## src/rtl/bldc_startup_sequencer.sv

```systemverilog
// BLDC start-up sequencer: alignment, open-loop forced-commutation ramp, then
// hand-over to Hall commutation, with stall detection and fault hold-off.
module bldc_startup_sequencer #(
    parameter int         ALIGN_CYCLES     = 50000,
    parameter int         RAMP_PERIOD_INIT = 20000,
    parameter int         RAMP_PERIOD_MIN  = 2000,
    parameter int         RAMP_DEC         = 500,
    parameter logic [7:0] DUTY_ALIGN       = 8'd40,
    parameter logic [7:0] DUTY_RAMP        = 8'd64,
    parameter int         HALL_EDGES       = 6,
    parameter int         STALL_STEPS      = 24,
    parameter int         FAULT_HOLD       = 10000
) (
    input  logic       clk,
    input  logic       reset,
    input  logic       start,
    input  logic [7:0] speed_set,
    input  logic [2:0] hall_signal,
    input  logic       fault,
    output logic       motor_enable,
    output logic       ol_enable,
    output logic [2:0] forced_step,
    output logic [7:0] duty,
    output logic       stall,
    output logic [2:0] state
);

    localparam logic [2:0] S_IDLE     = 3'd0;
    localparam logic [2:0] S_ALIGN    = 3'd1;
    localparam logic [2:0] S_RAMP     = 3'd2;
    localparam logic [2:0] S_HANDOVER = 3'd3;
    localparam logic [2:0] S_RUN      = 3'd4;
    localparam logic [2:0] S_FAULT    = 3'd5;

    localparam int AW = $clog2(ALIGN_CYCLES + 1);
    localparam int PW = $clog2(RAMP_PERIOD_INIT + 1);
    localparam int EW = $clog2(HALL_EDGES + 1);
    localparam int SW = $clog2(STALL_STEPS + 1);
    localparam int HW = $clog2(FAULT_HOLD + 1);

    localparam logic [AW-1:0] ALIGN_LAST  = AW'(ALIGN_CYCLES - 1);
    localparam logic [PW-1:0] PERIOD_INIT = PW'(RAMP_PERIOD_INIT);
    localparam logic [PW-1:0] PERIOD_MIN  = PW'(RAMP_PERIOD_MIN);
    localparam logic [PW-1:0] PERIOD_DEC  =
        PW'((RAMP_DEC > RAMP_PERIOD_INIT) ? RAMP_PERIOD_INIT : RAMP_DEC);
    localparam logic [EW-1:0] EDGES_DONE  = EW'(HALL_EDGES);
    localparam logic [SW-1:0] STALL_LIMIT = SW'(STALL_STEPS);
    localparam logic [HW-1:0] HOLD_LAST   = HW'(FAULT_HOLD - 1);

    logic [2:0]    r_state, w_state;
    logic          r_motor_enable, w_motor_enable;
    logic          r_ol_enable, w_ol_enable;
    logic [2:0]    r_forced_step, w_forced_step;
    logic [7:0]    r_duty, w_duty;
    logic          r_stall, w_stall;
    logic [AW-1:0] r_align_cnt, w_align_cnt;
    logic [PW-1:0] r_step_cnt, w_step_cnt;
    logic [PW-1:0] r_period, w_period;
    logic [EW-1:0] r_edge_cnt, w_edge_cnt;
    logic [SW-1:0] r_stall_cnt, w_stall_cnt;
    logic [HW-1:0] r_hold_cnt, w_hold_cnt;
    logic [2:0]    r_hall_q;

    logic          w_go_idle;
    logic          w_hall_in_ok;
    logic          w_hall_edge;
    logic [PW-1:0] w_period_dec;
    logic [7:0]    w_slew;

    assign w_hall_in_ok = (hall_signal != 3'd0) && (hall_signal != 3'd7);
    assign w_hall_edge  = w_hall_in_ok && (r_hall_q != 3'd0) && (r_hall_q != 3'd7)
                          && (r_hall_q != hall_signal);

    // Period never drops below the floor; r_period >= PERIOD_MIN keeps the gap non-negative.
    assign w_period_dec = ((r_period - PERIOD_MIN) > PERIOD_DEC) ? (r_period - PERIOD_DEC)
                                                                  : PERIOD_MIN;

    assign w_slew = (r_duty < speed_set) ? (r_duty + 8'd1) :
                    (r_duty > speed_set) ? (r_duty - 8'd1) : r_duty;

    always_comb begin
        // NOTE: every signal gets a hold-value default first so no path infers a latch.
        w_state        = r_state;
        w_motor_enable = r_motor_enable;
        w_ol_enable    = r_ol_enable;
        w_forced_step  = r_forced_step;
        w_duty         = r_duty;
        w_stall        = r_stall;
        w_align_cnt    = r_align_cnt;
        w_step_cnt     = r_step_cnt;
        w_period       = r_period;
        w_edge_cnt     = r_edge_cnt;
        w_stall_cnt    = r_stall_cnt;
        w_hold_cnt     = r_hold_cnt;
        w_go_idle      = 1'b0;

        if (fault) begin
            w_state        = S_FAULT;
            w_motor_enable = 1'b0;
            w_ol_enable    = 1'b0;
            w_forced_step  = 3'd0;
            w_duty         = 8'd0;
            w_hold_cnt     = '0;
        end else if (!start && (r_state inside {S_ALIGN, S_RAMP, S_HANDOVER, S_RUN})) begin
            w_go_idle = 1'b1;
        end else begin
            case (r_state)
                S_IDLE: begin
                    if (start) begin
                        w_state       = S_ALIGN;
                        w_stall       = 1'b0;
                        w_ol_enable   = 1'b1;
                        w_forced_step = 3'd0;
                        w_duty        = DUTY_ALIGN;
                        w_align_cnt   = '0;
                    end
                end
                S_ALIGN: begin
                    if (r_align_cnt == ALIGN_LAST) begin
                        w_state     = S_RAMP;
                        w_duty      = DUTY_RAMP;
                        w_period    = PERIOD_INIT;
                        w_step_cnt  = '0;
                        w_edge_cnt  = '0;
                        w_stall_cnt = '0;
                    end else begin
                        w_align_cnt = r_align_cnt + 1'b1;
                    end
                end
                S_RAMP: begin
                    if (r_edge_cnt == EDGES_DONE) begin
                        w_state        = S_HANDOVER;
                        w_motor_enable = 1'b1;
                        w_ol_enable    = 1'b0;
                    end else begin
                        if (!w_hall_in_ok)
                            w_edge_cnt = '0;
                        else if (w_hall_edge)
                            w_edge_cnt = r_edge_cnt + 1'b1;

                        if (r_step_cnt == r_period - 1'b1) begin
                            w_step_cnt    = '0;
                            w_forced_step = (r_forced_step == 3'd5) ? 3'd0 : r_forced_step + 3'd1;
                            w_period      = w_period_dec;
                            // The first floor-period step reaches the floor; STALL_STEPS more declare a stall.
                            if (r_period == PERIOD_MIN) begin
                                if (r_stall_cnt == STALL_LIMIT) begin
                                    w_stall   = 1'b1;
                                    w_go_idle = 1'b1;
                                end else begin
                                    w_stall_cnt = r_stall_cnt + 1'b1;
                                end
                            end
                        end else begin
                            w_step_cnt = r_step_cnt + 1'b1;
                        end
                    end
                end
                S_HANDOVER: begin
                    w_duty = w_slew;
                    if (w_slew == speed_set)
                        w_state = S_RUN;
                end
                S_RUN: begin
                    w_duty = speed_set;
                end
                S_FAULT: begin
                    if (r_hold_cnt == HOLD_LAST) begin
                        if (!start)
                            w_go_idle = 1'b1;
                    end else begin
                        w_hold_cnt = r_hold_cnt + 1'b1;
                    end
                end
                default: w_go_idle = 1'b1;
            endcase
        end

        if (w_go_idle) begin
            w_state        = S_IDLE;
            w_motor_enable = 1'b0;
            w_ol_enable    = 1'b0;
            w_forced_step  = 3'd0;
            w_duty         = 8'd0;
        end
    end

    always_ff @(posedge clk) begin
        // NOTE: sequential state uses non-blocking assignments only.
        if (!reset) begin
            r_state        <= S_IDLE;
            r_motor_enable <= 1'b0;
            r_ol_enable    <= 1'b0;
            r_forced_step  <= 3'd0;
            r_duty         <= 8'd0;
            r_stall        <= 1'b0;
            r_align_cnt    <= '0;
            r_step_cnt     <= '0;
            r_period       <= '0;
            r_edge_cnt     <= '0;
            r_stall_cnt    <= '0;
            r_hold_cnt     <= '0;
            r_hall_q       <= 3'd0;
        end else begin
            r_state        <= w_state;
            r_motor_enable <= w_motor_enable;
            r_ol_enable    <= w_ol_enable;
            r_forced_step  <= w_forced_step;
            r_duty         <= w_duty;
            r_stall        <= w_stall;
            r_align_cnt    <= w_align_cnt;
            r_step_cnt     <= w_step_cnt;
            r_period       <= w_period;
            r_edge_cnt     <= w_edge_cnt;
            r_stall_cnt    <= w_stall_cnt;
            r_hold_cnt     <= w_hold_cnt;
            r_hall_q       <= hall_signal;
        end
    end

    assign state        = r_state;
    assign motor_enable = r_motor_enable;
    assign ol_enable    = r_ol_enable;
    assign forced_step  = r_forced_step;
    assign duty         = r_duty;
    assign stall        = r_stall;

endmodule

```

## config.mk

```make
export PLATFORM = ihp-sg13g2
export DESIGN_NAME = bldc_startup_sequencer
export DESIGN_NICKNAME = d
export VERILOG_FILES = /design/src/rtl/bldc_startup_sequencer.sv
export SDC_FILE = /design/constraint.sdc
export NUM_CORES = 1
export LEC_CHECK = 0
export ABC_CLOCK_PERIOD_IN_PS = 2050
export BUFFER_PORTS_ARGS = -buffer_cell sg13g2_buf_2
export CORE_MARGIN = 30
export CORE_UTILIZATION = 45
export DETAILED_ROUTE_END_ITERATION = 6
export PLACE_DENSITY_LB_ADDON = 0.1
export RECOVER_POWER = 50
export SLEW_MARGIN = 20
export SYNTH_ARGS = -nofsm -noshare
export SYNTH_HDL_FRONTEND = slang
export SYNTH_SLANG_ARGS = --single-unit
export TNS_END_PERCENT = 20
```

## constraint.sdc

```tcl
create_clock -name clk -period 2.05 [get_ports clk]
set_clock_uncertainty 0.15 [all_clocks]
set_input_delay 0.205 -clock clk [delete_from_list [all_inputs] [get_ports clk]]
set_output_delay 0.205 -clock clk [all_outputs]
set_load 0.05 [all_outputs]
```

==> impl_table.tex, run 1 <==
\begin{tabular}{lr}
\hline
Metric & Value \\
\hline
\multicolumn{2}{l}{\textbf{Status}} \\
Outcome & finished, violations left \\
Violated checks & fanout limit, setup timing \\
\multicolumn{2}{l}{\textbf{Yosys}} \\
Fraction of the mapped netlist area in compound gates & 12.4\% \\
Distinct cells, synth & 35 \\
Largest cells by area after synthesis & sg13g2\_dfrbpq\_1 (39\%), sg13g2\_nor2\_1 (7.2\%), sg13g2\_xor2\_1 (4.7\%) \\
Average footprint of a synthesized cell & 14.1 um2 \\
FF+latch count, synth & 86 \\
Synth top area share & 38.6\% \\
Cell type with the largest total area after synthesis & sg13g2\_dfrbpq\_1 \\
Netlist Area Pre-Place & 10900 um2 \\
Share of the yosys chip area belonging to registers & 38.6\% \\
Proportion of synthesized area in mux cells & 1.16\% \\
Largest family of logic cells by synthesized area & simple AND/OR/NAND/NOR gates \\
Number of warnings reported in the yosys synthesis log & 1 \\
Synthesized-area fraction occupied by and/or/nand/nor cells & 32.1\% \\
Synthesized instance count & 773 \\
Share of the synthesized netlist area taken by xor and xnor gates & 8.91\% \\
\multicolumn{2}{l}{\textbf{Drt}} \\
Antenna Violating Nets Remaining & 0 \\
First-pass iteration count of the detailed router & 5 \\
Routed length per placed instance & 22.5 um \\
Average vias per placed instance & 5.91 \\
Total routed wirelength & 22.0 mm \\
Total vias in the final route & 5772 \\
Iteration-0 DRC count of the detailed router & 320 \\
Post-detailed-route DRC marker count & 0 \\
\multicolumn{2}{l}{\textbf{Global route}} \\
Number of global-route vias before repair & 5651 \\
Largest net degree at the start of global routing & 17 \\
Global-route wire length before repair & 34.6 mm \\
Initial antenna violation count & 0 \\
Leftover overflow at the end of global routing & 0 \\
All-Layer GR Usage & 6.34\% \\
\multicolumn{2}{l}{\textbf{Job}} \\
Number of maximum-capacitance violations & 0 \\
\multicolumn{2}{l}{\textbf{STA}} \\
Final-report max-slew violation count & 0 \\
Headroom to the max-slew limit & 83.5\% \\
Worst-margin pin slew & 0.414 ns \\
Finish-stage setup viols & 25 \\
Max-fanout violation count & 1 \\
RSZ-0062 raised after global routing & true \\
Summed negative setup slack over all endpoints & -0.663 ns \\
Final hold vios & 0 \\
Final period utilization & 104\% \\
Fmax achieved & 467 MHz \\
Worst setup margin & -0.0910 ns \\
Post-layout min period & 2.14 ns \\
Final Hold Slack & 0.0322 ns \\
\multicolumn{2}{l}{\textbf{Critical path}} \\
Critical Path Sink Type & register \\
Required time worst endpoint & 2.08 ns \\
Critical path class & register to register \\
Peak fanout along the critical path & 6 \\
Startpoint type of the worst setup path & register \\
Worst endpoint data arrival time & 2.17 ns \\
\multicolumn{2}{l}{\textbf{Die}} \\
Die extent in y & 216 um \\
Number of placement rows & 41 \\
Total die area & 46600 um2 \\
Die X-Extent & 216 um \\
Std-Cell Core Area & 24100 um2 \\
Number of well taps & 0 \\
Top-Level Pins & 32 \\
Starting density of the core & 45.3\% \\
\multicolumn{2}{l}{\textbf{Finish}} \\
Cell Count, Final, Fillers Out & 977 \\
Ratio of cells with drive above 1 in the final layout & 9.01\% \\
Filler Cells Inserted & 1421 \\
Layout Area Growth over Synthesis & 21.0\% \\
Final nets & 981 \\
Antenna diode instance count & 0 \\
\multicolumn{2}{l}{\textbf{Place}} \\
Buffers added on ports & 31 \\
Placed Cells incl. Taps & 912 \\
Final HPWL from detailed placement & 16.8 mm \\
Weighted congestion reported at the end of routability-driven placement & 0.500 \\
Pre-CTS setup slack & -0.0484 ns \\
\multicolumn{2}{l}{\textbf{Clock network}} \\
Deepest level of the CTS H-tree & 4 \\
TritonCTS Buffers & 17 \\
Clock-pin slew on the worst setup and hold paths & 0.03 ns \\
Total number of clock tree sinks & 86 \\
Insertion delay to the later sink of the worst-skew pair & 0.30 ns \\
Root buffer cell & sg13g2\_buf\_8 \\
Maximum clock insertion buffer count & 2 \\
Clock tree from TritonCTS & done \\
\multicolumn{2}{l}{\textbf{Power}} \\
Max rail drop VDD & 6580 uV \\
Leakage power & 0.729 uW \\
Ratio of total power to cell area & 333 nW/um2 \\
Total power & 4400 uW \\
\multicolumn{2}{l}{\textbf{Hold path}} \\
Hold Crit Class & primary input to register \\
\hline
\end{tabular}
## power by group
| part | switching [uW] | internal [uW] |
|---|---|---|
| Combinational | 200 | 119 |
| Sequential | 18.9 | 2300 |
| Clock | 567 | 1200 |
| Total | 786 | 3620 |
## layout make-up
| type | instances | area, um2 | area share, % |
|---|---|---|---|
| clock buffer | 20 | 771 | 5.83 |
| clock inverter | 10 | 54.4 | 0.412 |
| inverter | 32 | 174 | 1.32 |
| multi-input combinational | 592 | 6100 | 46.2 |
| sequential | 86 | 4220 | 31.9 |
| tie | 86 | 624 | 4.72 |
| timing repair buffer | 151 | 1270 | 9.61 |
## registers in the layout, indices dropped and copies added, names as in the netlist
| name | cells |
|---|---|
| duty | 8 |
| forced_step | 3 |
| motor_enable | 1 |
| ol_enable | 1 |
| r_align_cnt | 16 |
| r_edge_cnt | 3 |
| r_hall_q | 3 |
| r_hold_cnt | 14 |
| r_period | 13 |
| r_stall_cnt | 5 |
| r_step_cnt | 15 |
| stall | 1 |
| state | 3 |
## metal layers
| layer | vias to the layer above | routed length, um | global-route usage [%] |
|---|---|---|---|
| Metal4 | 4 | 837 | 0.0287 |
| Metal3 | 171 | 9160 | 9.79 |
| Metal2 | 2543 | 11900 | 16.3 |
| Metal1 | 3054 | - | - |
| Metal5 | - | 28 | 0 |
## path summary, 6_finish.rpt
path                             start                          end  slack [ns]  cells after the start
max reg2reg   r_period[3]$_SDFFE_PN0P_     r_period[8]$_SDFFE_PN0P_       -0.09                     14
min reg2reg  motor_enable$_SDFFE_PP0P_    motor_enable$_SDFFE_PP0P_        0.16                      2
max           r_period[3]$_SDFFE_PN0P_     r_period[8]$_SDFFE_PN0P_       -0.09                     14
min                              reset  r_stall_cnt[0]$_SDFFE_PN0P_        0.03                      3
## logic make-up (layout without fill, tap and decap cells)
group | after synthesis | in the layout
simple gates | 385 | 385
compound gates | 133 | 133
buf+inv | 94 | 213
flops | 86 | 86
xor+xnor | 67 | 67
mux | 7 | 7
other cells | 1 | 86
## stage by stage
stage,util [%],cell area [um2]
floorplan,-,11500
finish,54.8,13200
CTS,53.2,12800
detailed placement,49.3,11900
global route,54.8,13200
global placement,49.3,11900
## cell usage after synthesis (all sizes together)
| library cell | n |
|---|---|
| buf | 62 |
| and4 | 13 |
| nor3 | 37 |
| mux2 | 7 |
| or3 | 6 |
| xor2 | 35 |
| a21o | 13 |
| inv | 32 |
| and2 | 19 |
| xnor2 | 32 |
| a221oi | 15 |
| nand2b | 21 |
| nand3b | 3 |
| nor4 | 16 |
| nand2 | 52 |
| tiehi | 1 |
| or4 | 6 |
| and3 | 9 |
| nor2 | 109 |
| nand3 | 33 |
| dfrbpq | 86 |
| a22oi | 10 |
| nor2b | 20 |
| nand4 | 28 |
| or2 | 13 |
| o21ai | 49 |
| a21oi | 46 |
## layout by cell type (no fill, tap or decap), types with 33 or more instances in the layout
cell               n
sg13g2_tiehi      86
sg13g2_nor3_1     34
sg13g2_dfrbpq_1   81
sg13g2_o21ai_1    49
sg13g2_buf_1     121
sg13g2_inv_1      42
sg13g2_nand2_1    51
sg13g2_xor2_1     35
sg13g2_a21oi_1    45
sg13g2_nor2_1     88
sg13g2_nand3_1    33
## what timing repair did
action,CTS,global route
endpoints found under the hold margin,3,0
setup buffers,5,29
setup endpoints to repair,22,51
resized for setup,7,43
hold buffers,3,0
pin swaps,6,54
## critical path, stage by stage, from the launching register on
cell             delay, ns
sg13g2_dfrbpq_2       0.19
sg13g2_or4_1          0.25
sg13g2_buf_1          0.10
sg13g2_o21ai_1        0.12
sg13g2_nand3_1        0.11
sg13g2_a221oi_1       0.16
sg13g2_nand4_1        0.14
sg13g2_buf_2          0.11
sg13g2_nor2_2         0.06
sg13g2_buf_2          0.10
sg13g2_o21ai_1        0.08
sg13g2_buf_2          0.13
sg13g2_buf_1          0.08
sg13g2_nor3_1         0.16
sg13g2_nor4_2         0.08
Power figures use the tool's default switching activity.
==> run 2: changes to the inputs <==
Settings changed: CORE_MARGIN 30 to unset, PLACE_DENSITY_LB_ADDON 0.1 to 0.25.
==> run 2 against run 1 <==
  * The flow finishes with violations (fanout limit)
  * Via count is 3.3% lower
  * Clock power hardly changed
  * Count of clock-buffer cells in the layout is 2 higher
  * Routed wire length is 6.8% lower
  * Non-clock buffer count is 23 lower
  * Critical path type unchanged
  * Global-route usage is 1.5 points higher
  * Sequential power hardly changed
  * Core utilization is 0.18 points higher
  * Fmax is 5.3% higher
  * Worst hold slack better by 0.0066 ns
  * Register-to-register slack better by 0.11 ns
  * Combinational power is 4% lower
==> impl_table.tex, run 2 (synthesis gave the netlist of run 1 again) <==
\begin{tabular}{lr}
\hline
Metric & Value \\
\hline
\multicolumn{2}{l}{\textbf{Place}} \\
Total cell area at the placement stage & 11900 um2 (about the same) \\
Final HPWL from detailed placement & 15.5 mm (-7.8\%) \\
Weighted congestion reported at the end of routability-driven placement & 0.489 (-2.3\%) \\
Buffers added on ports & 31 (unchanged) \\
\multicolumn{2}{l}{\textbf{Global route}} \\
Initial antenna violation count & 0 (unchanged) \\
Global-route wire length before repair & 33.6 mm (-2.8\%) \\
Largest net degree at the start of global routing & 17 (unchanged) \\
Leftover overflow at the end of global routing & 0 (unchanged) \\
Number of global-route vias before repair & 5642 (-0.16\%) \\
All-Layer GR Usage & 7.83\% (+1.5 points) \\
\multicolumn{2}{l}{\textbf{STA}} \\
Final-report max-slew violation count & 0 (unchanged) \\
Headroom to the max-slew limit & 86.0\% (+2.5 points) \\
RSZ-0062 raised after global routing & true \\
Worst-margin pin slew & 0.352 ns (-0.0623 ns) \\
Final hold vios & 0 (unchanged) \\
Final period utilization & 99.2\% (-5.2 points) \\
Max-fanout violation count & 1 (unchanged) \\
Finish-stage setup viols & 0 (-100\%) \\
Summed negative setup slack over all endpoints & 0 ns (+0.663 ns) \\
Post-layout min period & 2.03 ns (-0.107 ns) \\
Fmax achieved & 492 MHz (+5.3\%) \\
\multicolumn{2}{l}{\textbf{Power}} \\
Leakage power & 0.705 uW (-3.3\%) \\
Ratio of total power to cell area & 340 nW/um2 (+2.0\%) \\
Max rail drop VDD & 17300 uV (+160\%) \\
\multicolumn{2}{l}{\textbf{Hold path}} \\
Hold Crit Class & primary input to register \\
\multicolumn{2}{l}{\textbf{Clock network}} \\
Deepest level of the CTS H-tree & 4 (unchanged) \\
Clock tree from TritonCTS & done \\
Maximum clock insertion buffer count & 2 (unchanged) \\
Root buffer cell & sg13g2\_buf\_8 \\
Insertion delay to the later sink of the worst-skew pair & 0.30 ns (about the same) \\
Clock-pin slew on the worst setup and hold paths & 0.03 ns (about the same) \\
Total number of clock tree sinks & 86 (unchanged) \\
TritonCTS Buffers & 17 (unchanged) \\
\multicolumn{2}{l}{\textbf{Finish}} \\
Largest registers & r\_align\_cnt x16, r\_step\_cnt x15, r\_hold\_cnt x14 \\
Total area of sequential cells & 4220 um2 (about the same) \\
Flip-flop count of the largest register, all copies and words added & 16 (unchanged) \\
Most common cell after layout, fill and taps aside & sg13g2\_nor2\_1 \\
Most frequent cells in the layout & sg13g2\_nor2\_1 (106), sg13g2\_buf\_1 (101), sg13g2\_tiehi (86) \\
Register with the most flip-flops & r\_align\_cnt \\
Antenna diode instance count & 0 (unchanged) \\
Total area of multi-input combinational cells & 6030 um2 (-1.2\%) \\
Filler Cells Inserted & 1383 (-2.7\%) \\
Final nets & 958 (-2.3\%) \\
Post-route cell area & 12900 um2 (-2.1\%) \\
Layout Area Growth over Synthesis & 18.5\% \\
Ratio of cells with drive above 1 in the final layout & 6.90\% (-2.1 points) \\
\multicolumn{2}{l}{\textbf{Critical path}} \\
Worst endpoint data arrival time & 2.04 ns (-0.13 ns) \\
Required time worst endpoint & 2.06 ns (-0.02 ns) \\
Critical Path Sink Type & register \\
Critical path class & register to register \\
Peak fanout along the critical path & 5 (-1) \\
Startpoint type of the worst setup path & register \\
Register-to-Register Setup Slack & 0.02 ns (+0.11 ns) \\
\multicolumn{2}{l}{\textbf{Drt}} \\
Total routed wirelength & 20.5 mm (-6.8\%) \\
Routed length per placed instance & 21.4 um (-4.8\%) \\
Average vias per placed instance & 5.84 (-1.1\%) \\
Iteration-0 DRC count of the detailed router & 304 (-5.0\%) \\
Wl on Metal2 & 11.3 mm (-5.3\%) \\
Total vias in the final route & 5584 (-3.3\%) \\
Antenna Violating Nets Remaining & 0 (unchanged) \\
First-pass iteration count of the detailed router & 5 (unchanged) \\
Post-detailed-route DRC marker count & 0 (unchanged) \\
Metal4 wire len & 572 um (-32\%) \\
Routed length on Metal3 & 8.58 mm (-6.3\%) \\
\multicolumn{2}{l}{\textbf{Die}} \\
Total die area & 36400 um2 (-22\%) \\
Std-Cell Core Area & 23500 um2 (-2.4\%) \\
Top-Level Pins & 32 (unchanged) \\
Number of well taps & 0 (unchanged) \\
Number of placement rows & 40 (-2.4\%) \\
Die X-Extent & 191 um (-12\%) \\
Die extent in y & 191 um (-12\%) \\
Starting density of the core & 46.4\% (+1.1 points) \\
\multicolumn{2}{l}{\textbf{Status}} \\
Outcome & finished, violations left \\
Violated checks & fanout limit \\
\multicolumn{2}{l}{\textbf{Job}} \\
Number of maximum-capacitance violations & 0 (unchanged) \\
\hline
\end{tabular}
## run 2: cell count changes in the layout (fill, tap and decap cells not counted), moves of 2 or more
| cell | previous run | this run |
|---|---|---|
| sg13g2_buf_4 | 1 | 3 |
| sg13g2_nor2_2 | 21 | 3 |
| sg13g2_nor2_1 | 88 | 106 |
| sg13g2_buf_8 | 7 | 3 |
| sg13g2_buf_1 | 121 | 101 |
| sg13g2_dfrbpq_2 | 5 | 3 |
| sg13g2_dfrbpq_1 | 81 | 83 |
## run 2: layer usage
metal / share of wire [%] / up-vias / track usage [%]
Metal2: 55 / 2492 / 19.9
Metal3: 42 / 90 / 12.1
Metal4: 2.8 / 6 / 0.134
Metal1: - / 2996 / -
Metal5: 0.020 / - / 0
## run 2: power breakdown
group	switching [uW]	internal, uW
Clock	564	1210
Sequential	17.6	2300
Combinational	194	109
## run 2: area by class of cell
cell class | instances | area share [%]
clock inverter | 10 | 0.421
timing repair buffer | 128 | 8.15
inverter | 32 | 1.35
clock buffer | 22 | 6.07
sequential | 86 | 32.6
tie | 86 | 4.82
multi-input combinational | 592 | 46.6
## run 2: per-stage QoR
| step | power [uW] | utilization, % | worst slack [ns] | hold WS [ns] | cells |
|---|---|---|---|---|---|
| 2_1_floorplan | 2550 | - | 0.0107 | 0.138 | 858 |
| 3_3_place_gp | 2620 | 50.5 | -0.100 | 0.152 | 911 |
| 3_5_place_dp | 2630 | 50.5 | -0.108 | 0.150 | 911 |
| 4_1_cts | 4420 | 54.4 | 0.0105 | 0.0249 | 946 |
| 5_1_grt | 4550 | 55.0 | -0.114 | 0.0397 | 956 |
| 6_report | 4400 | 55.0 | 0.0159 | 0.0388 | 956 |
## run 2: critical path, stage by stage, from the launching register on
cell and delay, ns:
sg13g2_dfrbpq_1 0.17, sg13g2_or4_1 0.24, sg13g2_or3_1 0.18, sg13g2_buf_2 0.10, sg13g2_xor2_1 0.08, sg13g2_mux2_1 0.12
sg13g2_nand4_1 0.14, sg13g2_buf_2 0.12, sg13g2_nor2_2 0.08, sg13g2_o21ai_1 0.09, sg13g2_buf_2 0.12, sg13g2_buf_1 0.08
sg13g2_a21o_1 0.10, sg13g2_a221oi_1 0.12
## run 2: what timing repair did
action,4_1_cts,5_1_grt
resized for setup,4,22
endpoints found under the setup margin,10,52
endpoints found under the hold margin,3,0
hold buffers,3,0
setup buffers,0,10
pin swaps,2,12
## run 2: path summary, 6_finish.rpt
path	startpoint	endpoint	cells past startpoint
worst max-delay path	r_period[2]$_SDFFE_PN0P_	r_period[4]$_SDFFE_PN0P_	13
worst min-delay path	speed_set[4]	duty[4]$_SDFFE_PP0P_	4
worst max register to register	r_period[2]$_SDFFE_PN0P_	r_period[4]$_SDFFE_PN0P_	13
worst min register to register	motor_enable$_SDFFE_PP0P_	motor_enable$_SDFFE_PP0P_	2
